## config.mk

```make
export PLATFORM = asap7
export DESIGN_NAME = led_bcm_scheduler
export DESIGN_NICKNAME = d
export VERILOG_FILES = /design/src/rtl/led_pkg.sv /design/src/rtl/led_bcm_timer.sv /design/src/rtl/led_bcm_scheduler.sv
export SDC_FILE = /design/constraint.sdc
export NUM_CORES = 1
export LEC_CHECK = 0
export BUFFER_PORTS_ARGS = -buffer_cell BUFx2_ASAP7_75t_R
export CORE_UTILIZATION = 40
export CORNER = WC
export CTS_CLUSTER_SIZE = 10
export DETAILED_ROUTE_END_ITERATION = 6
export GPL_TIMING_DRIVEN = 0
export PLACE_DENSITY = 0.64
export SYNTH_ARGS = -nofsm -noshare
export SYNTH_HDL_FRONTEND = slang
export SYNTH_HIERARCHICAL = 1
export SYNTH_MINIMUM_KEEP_SIZE = 0
export SYNTH_SLANG_ARGS = --single-unit
export TNS_END_PERCENT = 10
```

## constraint.sdc

```tcl
# times in ps, capacitances in fF
create_clock -name clk -period 636 [get_ports clk]
set_clock_uncertainty 15 [all_clocks]
set_input_delay 127.2 -clock clk [delete_from_list [all_inputs] [get_ports clk]]
set_output_delay 127.2 -clock clk [all_outputs]
set_load 2 [all_outputs]
```

## src/rtl/led_pkg.sv

```systemverilog
// led_pkg: shared definitions for the HUB75 BCM scan scheduler.
//   - one-hot state encodings S_IDLE .. S_DRAIN (ST_W bits)
//   - PANEL_COLS: columns shifted by the row shifter per request
//   - plane_time(base, p): display cycles of bit plane p (base << p)
package led_pkg;

   localparam int ST_W = 7;

   localparam logic [ST_W-1:0] S_IDLE    = 7'b0000001;
   localparam logic [ST_W-1:0] S_SHIFT   = 7'b0000010;
   localparam logic [ST_W-1:0] S_WAIT    = 7'b0000100;
   localparam logic [ST_W-1:0] S_BLANK   = 7'b0001000;
   localparam logic [ST_W-1:0] S_LATCH   = 7'b0010000;
   localparam logic [ST_W-1:0] S_UNBLANK = 7'b0100000;
   localparam logic [ST_W-1:0] S_DRAIN   = 7'b1000000;

   localparam int PANEL_COLS = 64;

   // Binary weight of a bit plane: the LSB plane shows for base cycles,
   // every higher plane doubles that.
   function automatic logic [31:0] plane_time(input logic [31:0] base,
                                              input int unsigned p);
      return base << p;
   endfunction

endpackage

```

## src/rtl/led_bcm_timer.sv

```systemverilog
// led_bcm_timer: display-time down-counter for one BCM slot.
// Optional feature macro: LED_BCM_SCHEDULER_BRIGHTNESS_EN (adds brightness
// input and an early end-of-display compare).
// Ports:
//   clk, reset   clock, asynchronous active-high reset
//   load         load load_val into the counter this cycle
//   load_val     display cycles of the plane about to be shown
//   brightness   (feature only) 8-bit global brightness, sampled at load
//   done         counter is zero: the slot's display time has elapsed
//   expire       display window over: blank may rise (equals done when the
//                brightness feature is off)
module led_bcm_timer #(
   parameter int CNT_W = 16
) (
   input  logic             clk,
   input  logic             reset,
   input  logic             load,
   input  logic [CNT_W-1:0] load_val,
`ifdef LED_BCM_SCHEDULER_BRIGHTNESS_EN
   input  logic [7:0]       brightness,
`endif
   output logic             done,
   output logic             expire
);

   logic [CNT_W-1:0] disp_cnt;

`ifdef LED_BCM_SCHEDULER_BRIGHTNESS_EN
   // on_len = (T * (brightness+1)) >> 8, never below one cycle. The counter
   // still runs the full T so the slot length is unchanged; only the lit
   // window shrinks. thresh is the counter value at which on_len cycles of
   // display have elapsed.
   logic [CNT_W+8:0] scaled;
   logic [CNT_W-1:0] on_len;
   logic [CNT_W-1:0] thresh;

   always_comb begin
      scaled = (CNT_W+9)'(load_val) * (CNT_W+9)'(brightness)
             + (CNT_W+9)'(load_val);
      on_len = CNT_W'(scaled >> 8);
      if (on_len == '0) on_len = CNT_W'(1);
   end

   always_ff @(posedge clk or posedge reset) begin
      if (reset) begin
         disp_cnt <= '0;
         thresh   <= '0;
      end else if (load) begin
         disp_cnt <= load_val;
         thresh   <= load_val - on_len;
      end else if (disp_cnt != '0) begin
         disp_cnt <= disp_cnt - CNT_W'(1);
      end
   end

   assign expire = (disp_cnt <= thresh);
`else
   always_ff @(posedge clk or posedge reset) begin
      if (reset) begin
         disp_cnt <= '0;
      end else if (load) begin
         disp_cnt <= load_val;
      end else if (disp_cnt != '0) begin
         disp_cnt <= disp_cnt - CNT_W'(1);
      end
   end

   assign expire = (disp_cnt == '0);
`endif

   assign done = (disp_cnt == '0);

endmodule

```

## src/rtl/led_bcm_scheduler.sv

```systemverilog
// led_bcm_scheduler: HUB75 scan sequencer for binary-coded modulation.
// Walks every (row, plane) pair, plane fastest. For each pair it requests a
// column shift, then blanks, latches and readdresses the panel, then shows
// the plane for BASE_CYCLES<<plane cycles while the next plane is shifted.
// Optional feature macro: LED_BCM_SCHEDULER_BRIGHTNESS_EN (brightness port,
// shortens the lit part of every slot).
// Ports:
//   clk, reset   clock, asynchronous active-high reset
//   enable       run the scan; low -> finish current slot and idle blanked
//   shift_req    request to shift row shift_row / plane shift_plane
//   shift_done   one-cycle pulse from the shifter, counted only while
//                shift_req is high (including its first cycle)
//   shift_row    row being shifted
//   shift_plane  plane being shifted (during S_LATCH: plane being latched)
//   led_addr     panel row address, changes only when entering S_LATCH
//   led_blank    panel blank/OE, active high
//   led_latch    panel latch strobe, high for the S_LATCH cycle
//   frame_tick   one-cycle pulse after the last (row, plane) is latched
//   brightness   (feature only) 8-bit global brightness
//   state        one-hot FSM state, debug visibility
// Handshake: shift_req rises when entering S_SHIFT and stays high until a
// cycle in which shift_done is high; it drops on the following edge. It is
// never withdrawn otherwise (reset excepted), and shift_done seen while
// shift_req is low has no effect.
module led_bcm_scheduler
   import led_pkg::*;
#(
   parameter int ADDR_W      = 5,
   parameter int PLANES      = 8,
   parameter int BASE_CYCLES = 4,
   parameter int CNT_W       = 16
) (
   input  logic                       clk,
   input  logic                       reset,
   input  logic                       enable,
   output logic                       shift_req,
   input  logic                       shift_done,
   output logic [ADDR_W-1:0]          shift_row,
   output logic [$clog2(PLANES)-1:0]  shift_plane,
   output logic [ADDR_W-1:0]          led_addr,
   output logic                       led_blank,
   output logic                       led_latch,
   output logic                       frame_tick,
`ifdef LED_BCM_SCHEDULER_BRIGHTNESS_EN
   input  logic [7:0]                 brightness,
`endif
   output logic [ST_W-1:0]            state
);

   localparam int PLANE_W = $clog2(PLANES);

   logic [ST_W-1:0]    next_state;

   logic               disp_done;
   logic               disp_expire;
   logic               load_cnt;
   logic [CNT_W-1:0]   load_val;

   logic               shift_req_nx;
   logic [ADDR_W-1:0]  shift_row_nx;
   logic [PLANE_W-1:0] shift_plane_nx;
   logic [ADDR_W-1:0]  led_addr_nx;
   logic               led_blank_nx;
   logic               led_latch_nx;
   logic               frame_tick_nx;

   // The counter is loaded on the LATCH->UNBLANK edge, so it already holds
   // the plane's full time during S_UNBLANK and reaches zero exactly
   // T cycles later: display lasts T cycles and a slot is max(T, shift)+3.
   assign load_val = CNT_W'(plane_time(32'(BASE_CYCLES), 32'(shift_plane)));

   led_bcm_timer #(
      .CNT_W (CNT_W)
   ) u_timer (
      .clk        (clk),
      .reset      (reset),
      .load       (load_cnt),
      .load_val   (load_val),
`ifdef LED_BCM_SCHEDULER_BRIGHTNESS_EN
      .brightness (brightness),
`endif
      .done       (disp_done),
      .expire     (disp_expire)
   );

   // State and output registers.
   always_ff @(posedge clk or posedge reset) begin
      if (reset) begin
         state       <= S_IDLE;
         shift_req   <= 1'b0;
         shift_row   <= '0;
         shift_plane <= '0;
         led_addr    <= '0;
         led_blank   <= 1'b1;
         led_latch   <= 1'b0;
         frame_tick  <= 1'b0;
      end else begin
         state       <= next_state;
         shift_req   <= shift_req_nx;
         shift_row   <= shift_row_nx;
         shift_plane <= shift_plane_nx;
         led_addr    <= led_addr_nx;
         led_blank   <= led_blank_nx;
         led_latch   <= led_latch_nx;
         frame_tick  <= frame_tick_nx;
      end
   end

   // Next-state logic.
   always_comb begin
      next_state = state;
      case (state)
         S_IDLE: begin
            if (enable) next_state = S_SHIFT;
         end
         S_SHIFT: begin
            // shift_req is always high in this state, so shift_done here
            // is a valid handshake.
            if (shift_done) next_state = disp_done ? S_BLANK : S_WAIT;
         end
         S_WAIT: begin
            if (disp_done) next_state = S_BLANK;
         end
         S_BLANK: begin
            next_state = S_LATCH;
         end
         S_LATCH: begin
            next_state = S_UNBLANK;
         end
         S_UNBLANK: begin
            next_state = enable ? S_SHIFT : S_DRAIN;
         end
         S_DRAIN: begin
            if (disp_done) next_state = S_IDLE;
         end
         default: begin
            next_state = S_IDLE;
         end
      endcase
   end

   // Output logic: next values of the registered outputs.
   always_comb begin
      shift_req_nx   = (next_state == S_SHIFT);
      led_latch_nx   = (next_state == S_LATCH);
      led_addr_nx    = led_addr;
      led_blank_nx   = led_blank;
      shift_row_nx   = shift_row;
      shift_plane_nx = shift_plane;
      frame_tick_nx  = 1'b0;
      load_cnt       = 1'b0;

      // Address moves together with the latch strobe.
      if (next_state == S_LATCH) led_addr_nx = shift_row;

      case (state)
         S_LATCH: begin
            // shift_plane still names the plane being latched; load its
            // display time, then step to the next (row, plane) pair.
            load_cnt = 1'b1;
            if (shift_plane == PLANE_W'(PLANES - 1)) begin
               shift_plane_nx = '0;
               shift_row_nx   = shift_row + ADDR_W'(1);
               if (shift_row == '1) frame_tick_nx = 1'b1;
            end else begin
               shift_plane_nx = shift_plane + PLANE_W'(1);
            end
         end
         S_UNBLANK: begin
            led_blank_nx = 1'b0;
         end
         S_SHIFT, S_WAIT, S_DRAIN: begin
            // End the lit window as soon as the display time is used up,
            // even if the next shift is still running, so each plane keeps
            // its binary weight.
            if (disp_expire) led_blank_nx = 1'b1;
         end
         default: begin
         end
      endcase

      if (next_state == S_BLANK || next_state == S_IDLE) led_blank_nx = 1'b1;
   end

endmodule

```

==> impl_metrics.env, run 1 <==
export IMPL_outcome="complete, no violations"
export IMPL_m2_length_um=225
export IMPL_cp_startpoint="state[2]$_DFF_PP0_"
export IMPL_maxCapViolCount=0
export IMPL_synth_common_cells="DFFASRHQNx1, INVx1, AND3x1, XNOR2x2, AND2x2"
export IMPL_yosys_area_share_adder_pct=0
export IMPL_fin_setup_tns_ps=0
export IMPL_grtUsageTotal_pct=5.82
export IMPL_synthSimpleGateAreaFrac_pct=24.1
export IMPL_ctsRootBufferMaster="BUFx2"
export IMPL_yosysTopAreaCellShare_pct=43.2
export IMPL_grt_ovfl_total=0
export IMPL_finalHoldViolations=0
export IMPL_viasPerCell=5.86
export IMPL_finalCriticalPeriod_ps=522
export IMPL_hold_buffers=0
export IMPL_synth_xor_area_share_pct=7.74
export IMPL_netlist_instances=233
export IMPL_synth_top_cells_by_area="DFFASRHQNx1, XNOR2x2, INVx1, AND3x1, AND2x2"
export IMPL_ctsLongestPathBuffers=2
export IMPL_criticalPathCategory="register to register"
export IMPL_synth_top_area_cell="DFFASRHQNx1"
export IMPL_yosysMostFrequentCell="DFFASRHQNx1"
export IMPL_worst_slew_pin_slew_ps=210
export IMPL_yosys_cell_types_count=36
export IMPL_postRouteAntennaNets=0
export IMPL_syn_avg_cell_area_sq_um=0.143
export IMPL_routedWlPerCell_um=1.48
export IMPL_m3_length_um=282
export IMPL_rsz0062_at_grt="false"
export IMPL_r2r_start="state[2]$_DFF_PP0_"
export IMPL_maxSlewHeadroom_pct=34.5
export IMPL_dr_wl_m4_um=37
export IMPL_netlist_area_sq_um=33.3
export IMPL_fp_dieArea_sq_um=124
export IMPL_cp_max_fo=10
export IMPL_clock_latency_ps=81
export IMPL_die_w_um=11.1
export IMPL_top_layer="M5"
export IMPL_clkTransAtPathRegs_ps=62
export IMPL_leakagePower_nw=447
export IMPL_finalPower_mw=0.198
export IMPL_drive_gt1_share_pct=37.9
export IMPL_fmax_mhz=1920
export IMPL_num_rows=33
export IMPL_grt_max_degree=23
export IMPL_diodes=0
export IMPL_end_kind="register"
export IMPL_grt_pass1_vias=2024
export IMPL_ys_seq_area_share_pct=43.2
export IMPL_routed_wl_um=566
export IMPL_yosys_warnings=33
export IMPL_crit_required_ps=676
export IMPL_num_nets_final=320
export IMPL_placed_cells=373
export IMPL_initial_core_util_pct=41.2
export IMPL_drt_initial_drc_count=52
export IMPL_tritoncts="built"
export IMPL_arrival_ps=562
export IMPL_instances_no_fill=383
export IMPL_core_sq_um=80.8
export IMPL_via_count=2244
export IMPL_peakVddDrop_mv=1.27
export IMPL_finalCritPeriodShare_pct=82.0
export IMPL_cts_sinks=38
export IMPL_cts_setup_buffers=0
export IMPL_cts_resized=0
export IMPL_grt_pass1_wl_um=937
export IMPL_dp_hpwl_um=431
export IMPL_p_per_area_nw_per_um2=4920
export IMPL_finalSetupViolations=0
export IMPL_first_pass_iters=3
export IMPL_cts_htree_levels=2
export IMPL_synth_comb_area_leader="simple AND/OR/NAND/NOR gates"
export IMPL_ys_flop_type="DFFASRHQNx1"
export IMPL_drv_slew=0
export IMPL_cts_made_buffers=5
export IMPL_areaGrowthSynthToFinish_pct=20.6
export IMPL_synth_seq_cells=38
export IMPL_synth_compound_area_share_pct=14.1
export IMPL_gp_congestion=0.538
export IMPL_synth_async_sr_flop_share_pct=100
export IMPL_fill_cells=458
export IMPL_io_buffers=27
export IMPL_min_path_type="input port to asynchronous set/reset pin"
export IMPL_start_kind="register"
export IMPL_drc=0
export IMPL_die_height_um=11.1
export IMPL_num_io_pins=28
-- critical path, stage by stage (launching register included) --
cell         delay (ps)
DFFASRHQNx1         128
NAND3x1              38
OR4x1                87
INVx1                36
BUFx2                55
BUFx2                54
OR3x1                32
AND4x2               50
-- stage by stage --
step	hold WS [ps]	setup WS [ps]	util [%]	area, sq um
after global routing	39.4	92.4	49.7	40.2
after detailed placement	70.5	124	48.6	39.3
final	44.2	114	49.7	40.2
after global placement	69.8	128	48.6	39.3
after CTS	64.8	114	49.4	39.9
after floorplan	68.4	167	-	35.4
-- registers in the layout, indices dropped and copies added (netlist names) --
name,flops
shift_req,1
state,5
led_latch,1
shift_row,5
u_timer/disp_cnt,16
led_addr,5
frame_tick,1
shift_plane,3
led_blank,1
-- worst paths after layout --
path	to	slack, ps	cells after the start
hold reg to reg	frame_tick$_DFF_PP0_	68	1
max in group asynchronous	state[0]$_DFF_PP1_	455	3
hold / removal	shift_plane[1]$_DFFE_PP0P_	44	2
setup / recovery	u_timer/disp_cnt[10]$_DFFE_PP0P_	114	7
min in group clk	shift_req$_DFF_PP0_	67	3
setup reg to reg	u_timer/disp_cnt[10]$_DFFE_PP0P_	114	7
-- where the power goes --
part / switching, mW / total (mW) / internal (mW)
Sequential: 0.0155 / 0.0761 / 0.0605
Combinational: 0.0350 / 0.0933 / 0.0579
Clock: 0.0200 / 0.0283 / 0.00833
-- layout make-up --
cell class	instances	area, sq um	share of cell area [%]
repair buffers	29	2.26	5.62
clock buffers	5	0.365	0.907
tie cells	50	2.19	5.44
clock inverters	3	0.248	0.617
well taps	66	1.92	4.79
plain buffers	19	2.00	4.97
multi-input cells	139	15.3	38.1
flip-flops and latches	38	14.4	35.8
inverters	34	1.49	3.70
-- cells by family (layout without fill, tap and decap cells) --
group,Yosys count,in the layout
AND/OR/NAND/NOR,82,82
buffers and inverters,53,90
AO/OA/AOI/OAI,41,41
flip-flops,38,38
XOR/XNOR,16,16
other,3,50
-- cells in the final DEF, fill, tap and decap left out, drive strengths merged --
master and count:
XNOR2 16, NOR3 1, OA21 12, OR3 9, OA31 1, AND3 17
AND5 4, NOR2 2, TIELO 12, OA211 8, AND4 11, AO32 1
AOI21 4, AO221 1, TIEHI 38, AND2 14, AO22 6, INV 37
OAI21 2, OR2 7, DFFASRHQN 38, OA22 1, NAND2 9, OR4 4
NAND3 2, OR5 2, BUF 53, AO21 5
-- per-layer routing --
metal  track usage [%]  vias up
M7                   0        -
M2                13.3     1229
M1                   -      893
M3                11.4      101
M4                1.60       21
M6                   0        0
M5                2.10        0
No activity file was read; power rests on OpenSTA's default activity.
==> inputs of run 2 (changes only) <==
==> constraint.sdc (replaced) <==
# times in ps, capacitances in fF
create_clock -name clk -period 480 [get_ports clk]
set_clock_uncertainty 15 [all_clocks]
set_input_delay 96 -clock clk [delete_from_list [all_inputs] [get_ports clk]]
set_output_delay 96 -clock clk [all_outputs]
set_load 2 [all_outputs]
==> impl_metrics.env, run 2 (synthesis gave the netlist of run 1 again) <==
export IMPL_initial_core_util_pct=41.2
export IMPL_cts_htree_levels=2
export IMPL_tritoncts="built"
export IMPL_finalCritPeriodShare_pct=97.8
export IMPL_p_seq_share_pct=34.3
export IMPL_clock_latency_ps=81
export IMPL_via_count=2303
export IMPL_core_sq_um=80.8
export IMPL_p_sw_share_pct=35.3
export IMPL_pwr_share_clk_pct=13.9
export IMPL_dp_hpwl_um=431
export IMPL_max_stage_delay_ps=118
export IMPL_routed_wl_um=587
export IMPL_clkTransAtPathRegs_ps=61
export IMPL_crit_buf_inv=3
export IMPL_diodes=0
export IMPL_crit_chain="AND4x1 -> BUFx6f -> NAND3x2 -> OR2x4 -> INVx2 -> OA21x2 -> AO221x1 -> BUFx2 -> OR3x1"
export IMPL_criticalPathCategory="register to register"
export IMPL_num_rows=33
export IMPL_fp_dieArea_sq_um=124
export IMPL_p_int_mw=0.174
export IMPL_maxCapViolCount=0
export IMPL_cp_max_fo=9
export IMPL_min_path_type="input port to asynchronous set/reset pin"
export IMPL_postRouteAntennaNets=0
export IMPL_grt_ovfl_total=0
export IMPL_ctsRootBufferMaster="BUFx2"
export IMPL_arrival_ps=535
export IMPL_p_per_area_nw_per_um2=6530
export IMPL_crit_required_ps=545
export IMPL_gp_congestion=0.538
export IMPL_hold_buffers=0
export IMPL_regMostFlops="u_timer/disp_cnt"
export IMPL_p_comb_share_pct=51.8
export IMPL_whs_ps=12.6
export IMPL_drive_gt1_share_pct=41.3
export IMPL_finalCriticalPeriod_ps=469
export IMPL_final_common_cell="BUFx2"
export IMPL_largest_register_ffs=16
export IMPL_end_kind="register"
export IMPL_routedWlPerCell_um=1.47
export IMPL_die_height_um=11.1
export IMPL_grt_pass1_vias=2117
export IMPL_finalPower_mw=0.271
export IMPL_grt_pass1_wl_um=965
export IMPL_leakagePower_nw=471
export IMPL_first_pass_iters=3
export IMPL_cts_made_buffers=5
export IMPL_num_io_pins=28
export IMPL_fin_setup_tns_ps=0
export IMPL_mostFrequentLayoutCells="BUFx2, DFFASRHQNx1, TIEHIx1"
export IMPL_grt_max_degree=23
export IMPL_maxSlewHeadroom_pct=34.1
export IMPL_drt_initial_drc_count=57
export IMPL_outcome="complete, no violations"
export IMPL_critPathTopFamily="simple AND/OR/NAND/NOR gates"
export IMPL_drv_slew=0
export IMPL_finalSetupViolations=0
export IMPL_switchingPower_mw=0.0956
export IMPL_cp_slowest_cell="DFFASRHQNx1"
export IMPL_worst_slew_pin_slew_ps=211
export IMPL_ctsLongestPathBuffers=2
export IMPL_fmax_mhz=2130
export IMPL_die_w_um=11.1
export IMPL_finalHoldViolations=0
export IMPL_rsz0062_at_grt="true"
export IMPL_peakVddDrop_mv=1.74
export IMPL_drc=0
export IMPL_io_buffers=27
export IMPL_areaGrowthSynthToFinish_pct=24.4
export IMPL_cts_sinks=38
export IMPL_start_kind="register"
export IMPL_grtUsageTotal_pct=5.99
export IMPL_viasPerCell=5.76
export IMPL_num_nets_final=337
## run 2: area by class of cell
cell class / count / area (sq um)
Clock buffer: 5 / 0.365
Buffer: 19 / 2.01
Timing Repair Buffer: 46 / 3.50
Tap cell: 66 / 1.92
Sequential cell: 38 / 14.4
Fill cell: 449 / 39.4
Multi-Input combinational cell: 139 / 15.3
Inverter: 34 / 1.50
Tie cell: 50 / 2.19
Clock inverter: 3 / 0.248
## run 2: worst register-to-register path, stage by stage (launching register included)
cell         delay, ps
DFFASRHQNx1        118
AND4x1              43
BUFx6f              34
NAND3x2             32
OR2x4               48
INVx2               19
OA21x2              38
AO221x1             48
BUFx2               33
OR3x1               42
## run 2: power by group through the flow
stage | Sequential [mW] | Combinational, mW | Clock [mW]
4_1_cts | 0.0928 | 0.140 | 0.0383
6_report | 0.0928 | 0.140 | 0.0375
3_3_place_gp | 0.102 | 0.122 | 0
5_1_grt | 0.0940 | 0.147 | 0.0403
2_1_floorplan | 0.0996 | 0.109 | 0
3_5_place_dp | 0.103 | 0.122 | 0
## run 2: path summary, 6_finish.rpt
| path | startpoint | end | slack [ps] | depth (start not counted) |
|---|---|---|---|---|
| hold reg to reg | shift_row[4]$_DFFE_PP0P_ | frame_tick$_DFF_PP0_ | 68 | 1 |
| setup / recovery | u_timer/disp_cnt[5]$_DFFE_PP0P_ | led_blank$_DFFE_PP1P_ | 11 | 9 |
| setup reg to reg | u_timer/disp_cnt[5]$_DFFE_PP0P_ | led_blank$_DFFE_PP1P_ | 11 | 9 |
| min in group clk | shift_done | shift_req$_DFF_PP0_ | 35 | 3 |
| hold / removal | reset | state[2]$_DFF_PP0_ | 13 | 2 |
| max in group asynchronous | reset | state[0]$_DFF_PP1_ | 332 | 3 |
## run 2: timing repair
item / in CTS / in global routing
setup buffers: 15 / 2
setup endpoints to repair: 17 / 3
pin swaps: 1 / 4
resized for setup: 2 / 0
## run 2: metrics by stage
stage | cells | utilization (%) | setup WS (ps) | cell area (sq um)
after floorplan | 280 | - | 11.0 | 35.4
after global placement | 373 | 48.6 | -27.9 | 39.3
after detailed placement | 373 | 48.6 | -32.1 | 39.3
after CTS | 396 | 50.7 | 0.154 | 41.0
after global routing | 400 | 51.3 | -3.65 | 41.5
final | 400 | 51.3 | 10.6 | 41.5
## run 2: metal layers
layer | wire [um] | global-route usage [%] | vias to the layer above | share of wire [%]
M1 | - | - | 927 | -
M2 | 229 | 13.4 | 1255 | 39
M3 | 297 | 12.1 | 101 | 51
M4 | 39 | 1.60 | 20 | 6.6
M5 | 20 | 2.10 | 0 | 3.4
M6 | 0 | 0 | 0 | 0
M7 | 0 | 0 | - | 0
==> inputs of run 3 (changes only) <==
--- a/config.mk
+++ b/config.mk
@@ -12,6 +12,7 @@
 export DETAILED_ROUTE_END_ITERATION = 6
 export GPL_TIMING_DRIVEN = 0
 export PLACE_DENSITY = 0.64
+export RECOVER_POWER = 50
 export SYNTH_ARGS = -nofsm -noshare
 export SYNTH_HDL_FRONTEND = slang
 export SYNTH_HIERARCHICAL = 1
==> constraint.sdc (replaced) <==
# times in ps, capacitances in fF
create_clock -name clk -period 540 [get_ports clk]
set_clock_uncertainty 15 [all_clocks]
set_input_delay 108 -clock clk [delete_from_list [all_inputs] [get_ports clk]]
set_output_delay 108 -clock clk [all_outputs]
set_load 2 [all_outputs]
==> impl_metrics.env, run 3 (synthesis gave the netlist of run 1 again) <==
export IMPL_whs_ps=19.9
export IMPL_rsz0062_at_grt="false"
export IMPL_worst_slew_pin_slew_ps=210
export IMPL_initial_core_util_pct=41.2
export IMPL_start_kind="register"
export IMPL_core_sq_um=80.8
export IMPL_fmax_mhz=1940
export IMPL_final_common_cell="BUFx2"
export IMPL_outcome="complete, no violations"
export IMPL_die_w_um=11.1
export IMPL_crit_required_ps=605
export IMPL_cp_startpoint="state[2]$_DFF_PP0_"
export IMPL_hold_buffers=0
export IMPL_ff2ff_path_depth=8
export IMPL_cts_htree_levels=2
export IMPL_clock_latency_ps=81
export IMPL_first_pass_iters=3
export IMPL_grt_ovfl_total=0
export IMPL_cp_slowest_cell="DFFASRHQNx1"
export IMPL_postRouteAntennaNets=0
export IMPL_clkTransAtPathRegs_ps=61
export IMPL_grt_max_degree=23
export IMPL_crit_end="u_timer/disp_cnt[14]$_DFFE_PP0P_"
export IMPL_p_per_area_nw_per_um2=5820
export IMPL_finalSetupViolations=0
export IMPL_ctsRootBufferMaster="BUFx2"
export IMPL_grt_pass1_vias=2024
export IMPL_end_kind="register"
export IMPL_routedWlPerCell_um=1.46
export IMPL_drv_slew=0
export IMPL_instances_no_fill=386
export IMPL_finalPower_mw=0.234
export IMPL_num_io_pins=28
export IMPL_peakVddDrop_mv=1.49
export IMPL_diodes=0
export IMPL_via_count=2223
export IMPL_max_stage_delay_ps=127
export IMPL_cts_sinks=38
export IMPL_drive_gt1_share_pct=38.4
export IMPL_drc=0
export IMPL_gp_congestion=0.538
export IMPL_r2r_start="state[2]$_DFF_PP0_"
export IMPL_grtUsageTotal_pct=5.82
export IMPL_maxSlewHeadroom_pct=34.5
export IMPL_viasPerCell=5.76
export IMPL_finalHoldViolations=0
export IMPL_areaGrowthSynthToFinish_pct=20.8
export IMPL_dp_hpwl_um=431
export IMPL_num_nets_final=323
export IMPL_crit_chain="NAND3x1 -> OR4x1 -> INVx1 -> INVx1 -> BUFx2 -> OR2x2 -> OA211x2 -> BUFx6f"
export IMPL_die_height_um=11.1
export IMPL_cp_max_fo=10
export IMPL_regMostFlops="u_timer/disp_cnt"
export IMPL_largest_register_ffs=16
export IMPL_crit_top_cell="INVx1"
export IMPL_drt_initial_drc_count=45
export IMPL_arrival_ps=580
export IMPL_fin_setup_tns_ps=0
export IMPL_ctsLongestPathBuffers=2
export IMPL_mostFrequentLayoutCells="BUFx2, DFFASRHQNx1, TIEHIx1"
export IMPL_leakagePower_nw=447
export IMPL_num_rows=33
export IMPL_cts_made_buffers=5
export IMPL_min_path_type="input port to asynchronous set/reset pin"
export IMPL_finalCriticalPeriod_ps=516
export IMPL_grt_pass1_wl_um=937
export IMPL_placed_cells=373
export IMPL_r2r_end="u_timer/disp_cnt[14]$_DFFE_PP0P_"
export IMPL_r2r_setup_slack_ps=24
export IMPL_maxCapViolCount=0
export IMPL_routed_wl_um=565
export IMPL_criticalPathCategory="register to register"
export IMPL_tritoncts="built"
export IMPL_fp_dieArea_sq_um=124
export IMPL_io_buffers=27
export IMPL_final_util_pct=49.8
export IMPL_finalCritPeriodShare_pct=95.5
run 3: repair_timing:
item / 4_1_cts / 5_1_grt
setup buffers: 0 / 3
endpoints found under the setup margin: 0 / 3
endpoints found under the hold margin: 0 / 0
gates resized for setup: 0 / 1
run 3: routing by layer:
layer / routed length (um) / vias to the layer above / GRT usage [%]
M1: - / 899 / -
M2: 228 / 1219 / 13.3
M3: 280 / 85 / 11.4
M4: 35 / 20 / 1.60
M5: 20 / 0 / 2.10
M6: 0 / 0 / 0
M7: 0 / - / 0
run 3: how the worst min path moves through the flow:
stage	from	endpoint	cells past startpoint	slack, ps
6_report	reset	shift_plane[1]$_DFFE_PP0P_	2	20
5_1_grt	reset	shift_plane[1]$_DFFE_PP0P_	2	15
4_1_cts	shift_done	shift_req$_DFF_PP0_	3	46
3_5_place_dp	shift_row[4]$_DFFE_PP0P_	frame_tick$_DFF_PP0_	1	70
3_3_place_gp	shift_row[4]$_DFFE_PP0P_	frame_tick$_DFF_PP0_	1	70
2_1_floorplan	shift_row[4]$_DFFE_PP0P_	frame_tick$_DFF_PP0_	1	68
run 3: cell type report:
cell class	instances	area, sq um
inverter	34	1.49
sequential	38	14.4
clock inverter	3	0.248
clock buffer	5	0.365
multi-input combinational	139	15.3
tap	66	1.92
timing repair buffer	32	2.33
tie	50	2.19
fill	458	40.6
buffer	19	2.00
run 3: report_power, final:
part / total, mW / internal, mW / switching (mW)
Sequential: 0.0887 / 0.0713 / 0.0174
Clock: 0.0333 / 0.00981 / 0.0235
Combinational: 0.112 / 0.0693 / 0.0424
run 3: worst max-delay path, delay by kind of cell, from the launching register on:
family          cells  cell delay, ps
buf+inv             4             151
simple gates        3             166
compound gates      1              54
flops               1             127
run 3: metrics by stage:
step           area [sq um]  setup WS (ps)
6_report               40.3           24.1
5_1_grt                40.3         0.0871
4_1_cts                39.9           18.3
3_5_place_dp           39.3           27.9
3_3_place_gp           39.3           32.1
2_1_floorplan          35.4           71.0
